## src/rtl/carus_pkg.sv

```systemverilog
// carus_pkg
// Shared types and constants for the Carus SRAM arbiter slice.
//   carus_state_e : power-management FSM states of the bank arbiter
//   IdleCntWidth  : width of the idle counter that times retention entry
//   WakeCntWidth  : width of the counter that times retention exit
package carus_pkg;

  localparam int IdleCntWidth = 8;
  localparam int WakeCntWidth = 4;

  typedef enum logic [1:0] {
    ST_ACTIVE    = 2'd0,
    ST_RETENTIVE = 2'd1,
    ST_WAKE      = 2'd2
  } carus_state_e;

endpackage

```

## src/rtl/carus_rr_arbiter_2.sv

```systemverilog
// carus_rr_arbiter_2
// Two-input round-robin grant with a one-bit priority pointer.
// Ports:
//   clk_i, rst_i     : clock, asynchronous active-high reset
//   en_i             : grants are only issued while high
//   req0_i, req1_i   : requests
//   gnt0_o, gnt1_o   : combinational grants (same cycle as the request)
module carus_rr_arbiter_2
  import carus_pkg::*;
(
  input  logic clk_i,
  input  logic rst_i,
  input  logic en_i,
  input  logic req0_i,
  input  logic req1_i,
  output logic gnt0_o,
  output logic gnt1_o
);

  // Pointer selects the favoured port when both request; 0 = port 0.
  logic ptr_q, ptr_d;

  // A lone requester always wins; on contention the pointer decides and
  // then moves to the loser so the next contended grant goes the other way.
  always_comb begin
    gnt0_o = 1'b0;
    gnt1_o = 1'b0;
    ptr_d  = ptr_q;
    if (en_i) begin
      if (req0_i && req1_i) begin
        if (!ptr_q) begin
          gnt0_o = 1'b1;
          ptr_d  = 1'b1;
        end else begin
          gnt1_o = 1'b1;
          ptr_d  = 1'b0;
        end
      end else begin
        gnt0_o = req0_i;
        gnt1_o = req1_i;
      end
    end
  end

  // Pointer register.
  always_ff @(posedge clk_i or posedge rst_i) begin
    if (rst_i) ptr_q <= 1'b0;
    else       ptr_q <= ptr_d;
  end

endmodule

```

## src/rtl/carus_sram_arbiter.sv

```systemverilog
// carus_sram_arbiter
// Arbitrates a system-bus port (p0) and a vector-engine port (p1) onto a
// single SRAM bank, and puts the bank into retention after a run of idle
// cycles.
// Ports:
//   clk_i, rst_i                : clock, asynchronous active-high reset
//   pX_req/we/addr/wdata/be_i   : requester X command (X = 0, 1)
//   pX_gnt_o                    : command accepted this cycle
//   pX_rvalid_o, pX_rdata_o     : response one cycle after the grant
//   ret_en_i                    : permits retention entry
//   mem_req/we/addr/wdata/be_o  : bank command (all zero without a grant)
//   mem_rdata_i                 : bank read data, one cycle after mem_req_o
//   mem_set_retentive_no        : 0 while the bank is in retention
//   ret_state_o                 : high while in RETENTIVE or WAKE
module carus_sram_arbiter
  import carus_pkg::*;
#(
  parameter int NUM_WORDS   = 1024,
  parameter int IDLE_CYCLES = 16,
  parameter int WAKE_CYCLES = 2,
  localparam int AddrWidth  = (NUM_WORDS > 1) ? $clog2(NUM_WORDS) : 1
) (
  input  logic                 clk_i,
  input  logic                 rst_i,
  input  logic                 p0_req_i,
  input  logic                 p0_we_i,
  input  logic [AddrWidth-1:0] p0_addr_i,
  input  logic [31:0]          p0_wdata_i,
  input  logic [3:0]           p0_be_i,
  output logic                 p0_gnt_o,
  output logic                 p0_rvalid_o,
  output logic [31:0]          p0_rdata_o,
  input  logic                 p1_req_i,
  input  logic                 p1_we_i,
  input  logic [AddrWidth-1:0] p1_addr_i,
  input  logic [31:0]          p1_wdata_i,
  input  logic [3:0]           p1_be_i,
  output logic                 p1_gnt_o,
  output logic                 p1_rvalid_o,
  output logic [31:0]          p1_rdata_o,
  input  logic                 ret_en_i,
  output logic                 mem_req_o,
  output logic                 mem_we_o,
  output logic [AddrWidth-1:0] mem_addr_o,
  output logic [31:0]          mem_wdata_o,
  output logic [3:0]           mem_be_o,
  output logic                 mem_set_retentive_no,
  input  logic [31:0]          mem_rdata_i,
  output logic                 ret_state_o
);

  localparam logic [IdleCntWidth-1:0] IdleMax  = IDLE_CYCLES[IdleCntWidth-1:0];
  localparam logic [WakeCntWidth-1:0] WakeLast = WakeCntWidth'(WAKE_CYCLES - 1);

  carus_state_e            state_q, state_d;
  logic [IdleCntWidth-1:0] idle_q, idle_d;
  logic [WakeCntWidth-1:0] wake_q, wake_d;
  logic                    ret_no_q;
  logic                    rvalid0_q, rvalid1_q;
  logic                    read_q;
  logic                    gnt0, gnt1;
  logic                    any_req;

  assign any_req = p0_req_i | p1_req_i;

  carus_rr_arbiter_2 u_rr (
    .clk_i  (clk_i),
    .rst_i  (rst_i),
    .en_i   (state_q == ST_ACTIVE),
    .req0_i (p0_req_i),
    .req1_i (p1_req_i),
    .gnt0_o (gnt0),
    .gnt1_o (gnt1)
  );

  assign p0_gnt_o = gnt0;
  assign p1_gnt_o = gnt1;

  // Bank command mux: the granted port drives the bank, otherwise all zero.
  always_comb begin
    mem_req_o   = gnt0 | gnt1;
    mem_we_o    = 1'b0;
    mem_addr_o  = '0;
    mem_wdata_o = '0;
    mem_be_o    = '0;
    if (gnt0) begin
      mem_we_o    = p0_we_i;
      mem_addr_o  = p0_addr_i;
      mem_wdata_o = p0_wdata_i;
      mem_be_o    = p0_be_i;
    end else if (gnt1) begin
      mem_we_o    = p1_we_i;
      mem_addr_o  = p1_addr_i;
      mem_wdata_o = p1_wdata_i;
      mem_be_o    = p1_be_i;
    end
  end

  // Power FSM and its counters. Retention entry is only taken when nothing
  // requests, so a request arriving on the threshold cycle is still served.
  always_comb begin
    state_d = state_q;
    idle_d  = idle_q;
    wake_d  = wake_q;
    unique case (state_q)
      ST_ACTIVE: begin
        if (any_req)               idle_d = '0;
        else if (idle_q < IdleMax) idle_d = idle_q + 1'b1;
        if (!any_req && (idle_q == IdleMax) && ret_en_i && !rvalid0_q && !rvalid1_q)
          state_d = ST_RETENTIVE;
      end
      ST_RETENTIVE: begin
        if (any_req || !ret_en_i) begin
          state_d = ST_WAKE;
          wake_d  = '0;
        end
      end
      ST_WAKE: begin
        if (any_req) idle_d = '0;
        if (wake_q == WakeLast) begin
          state_d = ST_ACTIVE;
          wake_d  = '0;
          idle_d  = '0;
        end else begin
          wake_d = wake_q + 1'b1;
        end
      end
      default: state_d = ST_ACTIVE;
    endcase
  end

  // State, counters, retention pin and response tracking. The read flag is
  // shared because at most one port is granted per cycle.
  always_ff @(posedge clk_i or posedge rst_i) begin
    if (rst_i) begin
      state_q   <= ST_ACTIVE;
      idle_q    <= '0;
      wake_q    <= '0;
      ret_no_q  <= 1'b1;
      rvalid0_q <= 1'b0;
      rvalid1_q <= 1'b0;
      read_q    <= 1'b0;
    end else begin
      state_q   <= state_d;
      idle_q    <= idle_d;
      wake_q    <= wake_d;
      ret_no_q  <= (state_d != ST_RETENTIVE);
      rvalid0_q <= gnt0;
      rvalid1_q <= gnt1;
      read_q    <= (gnt0 & ~p0_we_i) | (gnt1 & ~p1_we_i);
    end
  end

  assign mem_set_retentive_no = ret_no_q;
  assign ret_state_o          = (state_q != ST_ACTIVE);
  assign p0_rvalid_o          = rvalid0_q;
  assign p1_rvalid_o          = rvalid1_q;
  assign p0_rdata_o           = (rvalid0_q && read_q) ? mem_rdata_i : 32'h0;
  assign p1_rdata_o           = (rvalid1_q && read_q) ? mem_rdata_i : 32'h0;

endmodule

```

## config.mk

```make
export PLATFORM = ihp-sg13g2
export DESIGN_NAME = carus_sram_arbiter
export DESIGN_NICKNAME = d
export VERILOG_FILES = /design/src/rtl/carus_pkg.sv /design/src/rtl/carus_rr_arbiter_2.sv /design/src/rtl/carus_sram_arbiter.sv
export SDC_FILE = /design/constraint.sdc
export NUM_CORES = 1
export LEC_CHECK = 0
export BUFFER_PORTS_ARGS = -buffer_cell sg13g2_buf_2
export CORE_MARGIN = 25
export CORE_UTILIZATION = 41
export CTS_BUF_LIST = sg13g2_buf_2
export CTS_CLUSTER_DIAMETER = 150
export CTS_CLUSTER_SIZE = 4
export DETAILED_ROUTE_END_ITERATION = 8
export HOLD_SLACK_MARGIN = 0.08
export PLACE_DENSITY = 0.88
export SKIP_CTS_REPAIR_TIMING = 1
export SLEW_MARGIN = 10
export SYNTH_ARGS = -nofsm -noshare
export SYNTH_HDL_FRONTEND = slang
export SYNTH_SLANG_ARGS = --single-unit
export TNS_END_PERCENT = 100
```

## constraint.sdc

```tcl
create_clock -name clk_i -period 1.84 [get_ports clk_i]
set_clock_uncertainty 0.1 [all_clocks]
set_input_delay 0.092 -clock clk_i [delete_from_list [all_inputs] [get_ports clk_i]]
set_output_delay 0.092 -clock clk_i [all_outputs]
set_load 0.1 [all_outputs]
```

# == Word level (Yosys, flattened, before mapping) ==
# Index checks and enable logic that the tools add are counted.
# totals
register_bits,19
input_bits,131
out_inout_bits,118
wordCells,73
# op_classes
n_addsub,2
n_lt_le_gt_ge,1
eq_ne,8
muxes,28
bitwise,7
n_reduce_logical,19
# ops
operator,n
32-bit 2-to-1 mux,4
8-bit 2-to-1 mux,4
10-bit 2-to-1 mux,2
4-bit 2-to-1 mux,4
8-bit case mux with 2 select lines,1
8-bit by 1-bit adder with 8-bit output (second input constant),1
8-bit by 5-bit == test with 1-bit output (second input constant),1
8-bit by 5-bit < comparator with 1-bit output (second input constant),1
1-bit 2-to-1 mux,8
4-bit case mux with 2 select lines,1
1-bit logical AND,7
2-bit 2-to-1 mux,3
3-bit != test (second input constant),2
2-bit case mux with 3 select lines,1
2-bit nonzero test,3
4-bit by 1-bit adder with 4-bit output (second input constant),1
4-bit by 1-bit == test with 1-bit output (second input constant),1
1-bit logical NOT,4
2-bit AND reduction,2
1-bit OR,3
3-bit AND reduction,1
1-bit AND,2
2-bit by 1-bit == test with 1-bit output (second input constant),1
2-bit == test (second input constant),1
other kinds (5),6

# == Longest topological paths before layout ==
# Gate-level depths: netlist (run 1).
# depth
depth_word,9
depth_mapped,7
mapped_depth_nobuf,4

# == Modules after synthesis ==
# From an unflattened synthesis (run 1), not the netlist that was laid out.
# hier_totals
hier_cells,279
area_unflattened_um2,3171.6
# modules_own_cells
module,instances,cells_per_inst,area_each_um2,seq_area_each_um2
carus_sram_arbiter,1,270,3055.4,881.8
carus_rr_arbiter_2,1,9,116.1,49.0

# == Least setup slack after synthesis (run 1) ==
# OpenSTA, ideal clock, no wires.
# synth_timing
path_kind,reg2out
startpoint,reg state_q[1]
endpoint,out mem_addr_o[0]
arrival_ps,1405
required_ps,1648
setup_slack_ps,243
stages_incl_launch_ff,7
n_path_buf,3
path_cell_list,dfrbpq_1 nor2_2 nand3_1 buf_1 buf_4 buf_4 o21ai_1
# synth_between
elab_chain_len,4
word_cells_on_any_way,5
cone_classes,mux: 4; reduce/logical: 1
# synth_lines
element,line_no,source
start: declaration,carus_sram_arbiter.sv:55,"carus_state_e state_q, state_d;"
start signal: assignment,carus_sram_arbiter.sv:144,state_q <= state_d;
2-bit logical NOT *,carus_sram_arbiter.sv:69,".en_i (state_q == ST_ACTIVE),"
1-bit 2-to-1 mux,carus_rr_arbiter_2.sv:29,if (en_i) begin
10-bit 2-to-1 mux,carus_sram_arbiter.sv:91,end else if (gnt1) begin
10-bit 2-to-1 mux *,carus_sram_arbiter.sv:86,if (gnt0) begin
end: declaration,carus_sram_arbiter.sv:44,"output logic [AddrWidth-1:0] mem_addr_o,"
# Every way passes the cells marked *; elsewhere a longest branch is shown, timed or not.

# == Final worst setup path (run 1) ==
# layout_timing
startpoint,in p0_req_i
endpoint,out mem_wdata_o[16]
# layout_between
elab_chain_len,5
word_cells_on_any_way,7
cone_classes,mux: 6; reduce/logical: 1
# layout_lines
element,line_no,source
start: declaration,carus_sram_arbiter.sv:25,"input logic p0_req_i,"
1-bit logical AND,carus_rr_arbiter_2.sv:30,if (req0_i && req1_i) begin
1-bit 2-to-1 mux,carus_rr_arbiter_2.sv:30,
1-bit 2-to-1 mux,carus_rr_arbiter_2.sv:29,
32-bit 2-to-1 mux,carus_sram_arbiter.sv:91,
32-bit 2-to-1 mux *,carus_sram_arbiter.sv:86,
end: declaration,carus_sram_arbiter.sv:45,"output logic [31:0] mem_wdata_o,"
# Marked as above.

==> results of run 1 <==
## cell families (layout without fill, tap and decap cells)
logic type      Yosys count  in the layout  synth area share [%]
buf+inv                  81            348                  15.4
compound gates           65             65                  17.4
xor+xnor                  2              2                 0.833
flops                    19             19                  26.7
mux                       2              2                  1.04
simple gates            156            156                  38.6
## layout make-up
| class | count | area (um^2) |
|---|---|---|
| Clock buffer | 5 | 45.4 |
| Clock inverter | 1 | 5.44 |
| Fill cell | 447 | 2440 |
| Inverter | 60 | 327 |
| Multi-Input combinational cell | 225 | 2020 |
| Sequential cell | 19 | 931 |
| Timing Repair Buffer | 282 | 2550 |
## worst max-delay path, cell delays in order
cell,delay (ps)
sg13g2_dlygate4sd3_1,370
sg13g2_buf_2,100
sg13g2_nand2b_1,40
sg13g2_and3_1,150
sg13g2_buf_1,150
sg13g2_buf_1,200
sg13g2_nand2_1,90
sg13g2_o21ai_1,60
sg13g2_buf_2,260
## metrics by stage
step | cells | setup WS (ps) | hold slack [ps] | utilization, % | power (mW)
final | 592 | 137 | 185 | 70.7 | 3.25
after global routing | 592 | 13.0 | 211 | 70.7 | 3.38
after CTS | 586 | 153 | -55.2 | 69.5 | 3.25
after detailed placement | 580 | 387 | 157 | 68.9 | 3.10
after global placement | 580 | 434 | 153 | 68.9 | 3.07
after floorplan | 325 | 243 | 73.3 | - | 2.58
## flip-flops by register name (all words and copies together) (netlist names)
register / count
u_rr.ptr_q: 1
wake_q: 4
mem_set_retentive_no: 1
p0_rvalid_o: 1
state_q: 2
read_q: 1
idle_q: 8
p1_rvalid_o: 1
## power groups by stage
stage / Clock (mW) / Sequential (mW) / Combinational (mW)
final: 0.145 / 0.720 / 2.38
after CTS: 0.149 / 0.719 / 2.38
after global placement: 0 / 0.724 / 2.35
after floorplan: 0 / 0.753 / 1.83
after global routing: 0.168 / 0.729 / 2.48
after detailed placement: 0 / 0.726 / 2.38
## synthesized netlist by cell type, types with 2 or more instances
master,number
sg13g2_nand2b_1,3
sg13g2_dfrbpq_1,19
sg13g2_and3_1,2
sg13g2_buf_4,2
sg13g2_buf_1,12
sg13g2_nor2_1,11
sg13g2_buf_2,5
sg13g2_nand3_1,8
sg13g2_o21ai_1,54
sg13g2_buf_8,2
sg13g2_a22oi_1,2
sg13g2_nor3_1,3
sg13g2_nand2_1,51
sg13g2_nand3b_1,2
sg13g2_inv_1,60
sg13g2_mux2_1,2
sg13g2_a21oi_1,6
sg13g2_and2_1,68
## per-layer routing
layer	global-route usage [%]	wire (um)	up-vias
Metal2	25.0	8290	1282
Metal5	0	0	-
Metal1	-	-	1543
Metal4	0.0466	430	0
Metal3	16.7	7230	91
## worst paths after layout
kind                       startpoint               to  cells past startpoint
setup / recovery             p0_req_i  mem_wdata_o[16]                      9
hold / removal              idle_q[5]        idle_q[5]                      2
setup reg to reg           state_q[1]           read_q                      7
hold reg to reg             idle_q[5]        idle_q[5]                      2
max in group asynchronous       rst_i       u_rr.ptr_q                      4
min in group asynchronous       rst_i      p1_rvalid_o                      3
==> flow_summary_export.csv, run 1 <==
group,metric,value,unit
die,die-area,0.0202,mm^2
clocking,clk_transition_reported_paths,50,ps
pwr,power.static_leakage,195,nW
layout,most-common-layout-cells,"253 x sg13g2_buf_2, 68 x sg13g2_and2_1, 61 x sg13g2_inv_1, 54 x sg13g2_o21ai_1, 51 x sg13g2_nand2_1",
clocking,clkLatencyLatePin,200,ps
routing,drt_drc_violations_left,0,
timing,period_needed,1700,ps
place,post-dp-hpwl,14300,um
synthesis,fraction_of_the_yosys_area_taken_by_sequential_cells,26.7,%
synthesis,synthesis.area,0.00349,mm^2
place,port_buffers,248,
routing,route.antenna.remaining_nets,0,
status,result_of_the_run,"finished clean",
routing,dr.first_iter.drc_count,238,
pwr,p_per_area,553,mW/mm^2
routing,routed_wire_length_per_instance,26.9,um
synthesis,synth_cell_type_count,31,
die,floorplan.die.height,142,um
die,core_region_area,0.00832,mm^2
die,die_w,142,um
timing,timing_hold_violations_final,0,
grt,antenna_violations_before_repair,0,
place,placement.cell_area,0.00573,mm^2
synthesis,dominant_cells_by_area_after_synthesis,"sg13g2_dfrbpq_1 27%, sg13g2_and2_1 18%, sg13g2_o21ai_1 14%",
place,place.gp.congestion,0.640,
worst_setup_path,r2r_setup_slack,240,ps
worst_setup_path,crit_fanout,8,
hold_path,min-delay-path-class,"reg -> reg",
clocking,tritoncts.num_buffers,5,
timing,worst-slew-pin-transition,272,ps
pwr,power_report.internal_total,1.22,mW
timing,setup_viol_count_final,0,
pwr,power_switching_share,62.4,%
pwr,p_seq_share,22.2,%
worst_setup_path,worstPathRequired,1650,ps
pwr,net-switching-power,2.03,mW
synthesis,synth_net_count,456,
routing,avgViaCountPerCell,4.93,
layout,num_antenna_cells,0,
routing,drt-pass1-iter-count,4,
layout,post_route_cells_drive_above_1_share,43.6,%
clocking,clock_tree.htree_level_count,2,
timing,grt_setup_unrepaired,"false",
timing,final-max-slew-violation-count,0,
timing,post_route_clock_period_utilization,92.5,%
clocking,cts_tree,"built",
synthesis,number_of_synthesized_register_bits,19,
synthesis,postSynth.topFlopCell,"sg13g2_dfrbpq_1",
die,cell_row_count,24,
clocking,cts-root-buf,"sg13g2_buf_2",
timing,max_clock_freq,0.587,GHz
grt,grt-ovfl-total,0,
timing,fanout_violations,0,
clocking,tritoncts_num_sinks,19,
layout,total_nets_final,724,
grt,first_global_vias,2774,
synthesis,synthCells,325,
clocking,clk_path_buf_depth,2,
grt,grt_max_degree,9,
worst_setup_path,cp_data_arrival_time,1510,ps
synthesis,yosysWarningCount,1,
pwr,vdd.ir_drop.worst,5.40,mV
synthesis,synthesis.area_per_instance,10.7,um^2
worst_setup_path,cp-end-kind,"output port",
job,max-cap-violations,0,
grt,grt_pass1_wl,21700,um
synthesis,synthDominantCellAreaShare,26.7,%
synthesis,synth_top_cell_by_area,"sg13g2_dfrbpq_1",
timing,accumulated_negative_setup_slack,0,ps
worst_setup_path,criticalPathCategory,"in -> out",
layout,layout_commonest_cell,"sg13g2_buf_2",
layout,layout.cell_area.non_filler,0.00588,mm^2
worst_setup_path,setup_crit_start_kind,"input pin",
pwr,clock_network_fraction_of_total_power,4.5,%
die,initial_utilization,41.9,%
pwr,combinationalPowerShare,73.4,%
layout,area_delta_synth_final,68.7,%
timing,timing.max_slew.rel_slack,89.1,%
grt,global_route.usage.total,10.2,%
routing,detailroute.via_count,2916,
die,io_pins,249,
die,taps,0,
routing,routed_wirelength,16000,um
Power figures use the tool's default switching activity.
==> inputs of run 2 (changes only) <==
- CELL_PAD_IN_SITES_DETAIL_PLACEMENT: default -> 0
- CELL_PAD_IN_SITES_GLOBAL_PLACEMENT: default -> 1
- CORE_UTILIZATION: 41 -> 25
- CTS_CLUSTER_SIZE: 4 -> 6
- PLACE_DENSITY: 0.88 -> 0.86
==> run 2 against run 1 <==
Compared with the run above:
- non-clock buffer count is 3 higher
- clock power hardly changed
- register-to-register slack worse by 20 ps
- global-route usage is 2.9 points lower
- cell count is 0.51% higher
- routed wire length is 1.9% higher
- sequential cell count stayed put
- total power is 0.44% higher
- largest power group unchanged
- highest routed layer unchanged
==> flow_summary_export.csv, run 2 (synthesis gave the netlist of run 1 again) <==
group,metric,value,unit
layout,layout_commonest_cell,"sg13g2_buf_2",
pwr,p_seq_share,22.0,%
die,cell_row_count,30,
layout,utilization,44.4,%
worst_setup_path,cp_max_delay_cell,"sg13g2_dlygate4sd3_1",
pwr,p_per_area,551,mW/mm^2
pwr,power_report.internal_total,1.24,mW
grt,antenna_violations_before_repair,0,
hold_path,min-delay-path-class,"in -> async",
layout,layout.cell_area.non_filler,0.00592,mm^2
grt,global_route.usage.total,7.28,%
timing,post_route_clock_period_utilization,91.1,%
layout,total_nets_final,727,
place,dp.cells,582,
clocking,cts-root-buf,"sg13g2_buf_2",
grt,first_global_vias,2804,
worst_setup_path,cp-end-kind,"output port",
routing,drt_drc_violations_left,0,
worst_setup_path,criticalPathCategory,"in -> out",
place,preCtsSetupSlack,372,ps
layout,final_cells,595,
timing,final.setup.worst_slack,163,ps
grt,grt_pass1_wl,22300,um
timing,timing_hold_violations_final,0,
place,place.gp.congestion,0.682,
pwr,combinationalPowerShare,73.6,%
timing,max_clock_freq,0.596,GHz
clocking,tritoncts_num_sinks,19,
routing,detailroute.via_count,2838,
worst_setup_path,maximum_cell_stage_delay_along_the_critical_path,360,ps
layout,num_antenna_cells,0,
die,floorplan.die.height,168,um
timing,grt_setup_unrepaired,"false",
pwr,clock_network_fraction_of_total_power,4.4,%
worst_setup_path,setup_crit_start_kind,"input pin",
clocking,clk_path_buf_depth,2,
routing,metal2Wirelength,8260,um
layout,nFillCells,901,
worst_setup_path,ff2ff_path_depth,7,
clocking,cts_tree,"built",
grt,grt-ovfl-total,0,
routing,detailroute.wirelength.metal3,7840,um
routing,avgViaCountPerCell,4.77,
routing,routed_wirelength,16300,um
grt,grt_max_degree,9,
layout,max_reg_flops,8,
place,port_buffers,248,
layout,largest_registers,"idle_q x8, wake_q x4, state_q x2",
timing,fanout_violations,0,
job,max-cap-violations,0,
timing,setup_viol_count_final,0,
timing,period_needed,1680,ps
routing,dr.first_iter.drc_count,136,
clocking,clock_tree.htree_level_count,2,
routing,drt-pass1-iter-count,4,
timing,final-max-slew-violation-count,0,
place,placement.cell_area,0.00577,mm^2
die,die_w,168,um
die,core_region_area,0.0133,mm^2
worst_setup_path,critPathMostFrequentCell,"sg13g2_buf_2",
worst_setup_path,worstPathRequired,1650,ps
timing,timing.max_slew.rel_slack,90.4,%
layout,post_route_cells_drive_above_1_share,44.4,%
clocking,clkLatencyLatePin,190,ps
clocking,clk_transition_reported_paths,60,ps
layout,most-common-layout-cells,"257 x sg13g2_buf_2, 68 x sg13g2_and2_1, 61 x sg13g2_inv_1, 54 x sg13g2_o21ai_1, 51 x sg13g2_nand2_1",
pwr,post_layout_power,3.26,mW
die,taps,0,
pwr,power.static_leakage,493,nW
die,initial_utilization,26.1,%
routing,routed_wire_length_per_instance,27.3,um
worst_setup_path,crit_fanout,8,
routing,routed-wl-metal4,152,um
layout,area_delta_synth_final,69.9,%
pwr,power_switching_share,62.1,%
timing,final.hold.worst_slack,144,ps
layout,registers.top_by_ff_count,"idle_q",
place,post-dp-hpwl,14900,um
worst_setup_path,cp_data_arrival_time,1480,ps
timing,worst-slew-pin-transition,240,ps
routing,route.antenna.remaining_nets,0,
pwr,net-switching-power,2.03,mW
worst_setup_path,path_cells,"dlygate4sd3_1 -> buf_2 -> nand2b_1 -> and3_1 -> buf_2 -> buf_1 -> nand2_1 -> o21ai_1 -> buf_2",
timing,accumulated_negative_setup_slack,0,ps
pwr,vdd.ir_drop.worst,5.84,mV
die,io_pins,249,
die,die-area,0.0282,mm^2
clocking,tritoncts.num_buffers,5,
status,result_of_the_run,"finished clean",
-- run 2: cell types whose count changed in the layout (fill, tap and decap cells not counted), sizes merged --
cell	before	now
buf	281	285
dlygate4sd3	6	5
-- run 2: worst paths after layout --
check	startpoint	endpoint	slack [ps]
min reg2reg	idle_q[7]	idle_q[7]	180
max	p0_req_i	mem_wdata_o[0]	160
max reg2reg	state_q[1]	read_q	220
min in group clk_i	idle_q[7]	idle_q[7]	180
max in group asynchronous	rst_i	wake_q[1]	1130
min	rst_i	idle_q[6]	140
-- run 2: cell type report --
| cell class | count | area, um^2 | share of cell area, % |
|---|---|---|---|
| Inverter | 60 | 327 | 5.51 |
| Sequential cell | 19 | 931 | 15.7 |
| Clock inverter | 1 | 5.44 | 0.0919 |
| Clock buffer | 5 | 45.4 | 0.766 |
| Multi-Input combinational cell | 225 | 2020 | 34.1 |
| Timing Repair Buffer | 285 | 2590 | 43.8 |
-- run 2: power groups by stage --
| stage | Clock, mW | Sequential (mW) | Combinational [mW] |
|---|---|---|---|
| floorplan | 0 | 0.753 | 1.83 |
| global placement | 0 | 0.725 | 2.38 |
| detailed placement | 0 | 0.727 | 2.39 |
| CTS | 0.149 | 0.717 | 2.39 |
| global route | 0.167 | 0.726 | 2.50 |
| finish | 0.145 | 0.717 | 2.40 |
-- run 2: metal layers --
metal | up-vias | part of all wire [%] | GRT usage [%]
Metal2 | 1252 | 51 | 17.1
Metal1 | 1548 | - | -
Metal4 | 0 | 0.94 | 0
Metal3 | 38 | 48 | 12.5
Metal5 | - | 0 | 0
-- run 2: critical path: cells and delay by family --
family	cells	cell delay (ps)
buffers and inverters	5	1010
AND/OR/NAND/NOR	3	310
AO/OA/AOI/OAI	1	60
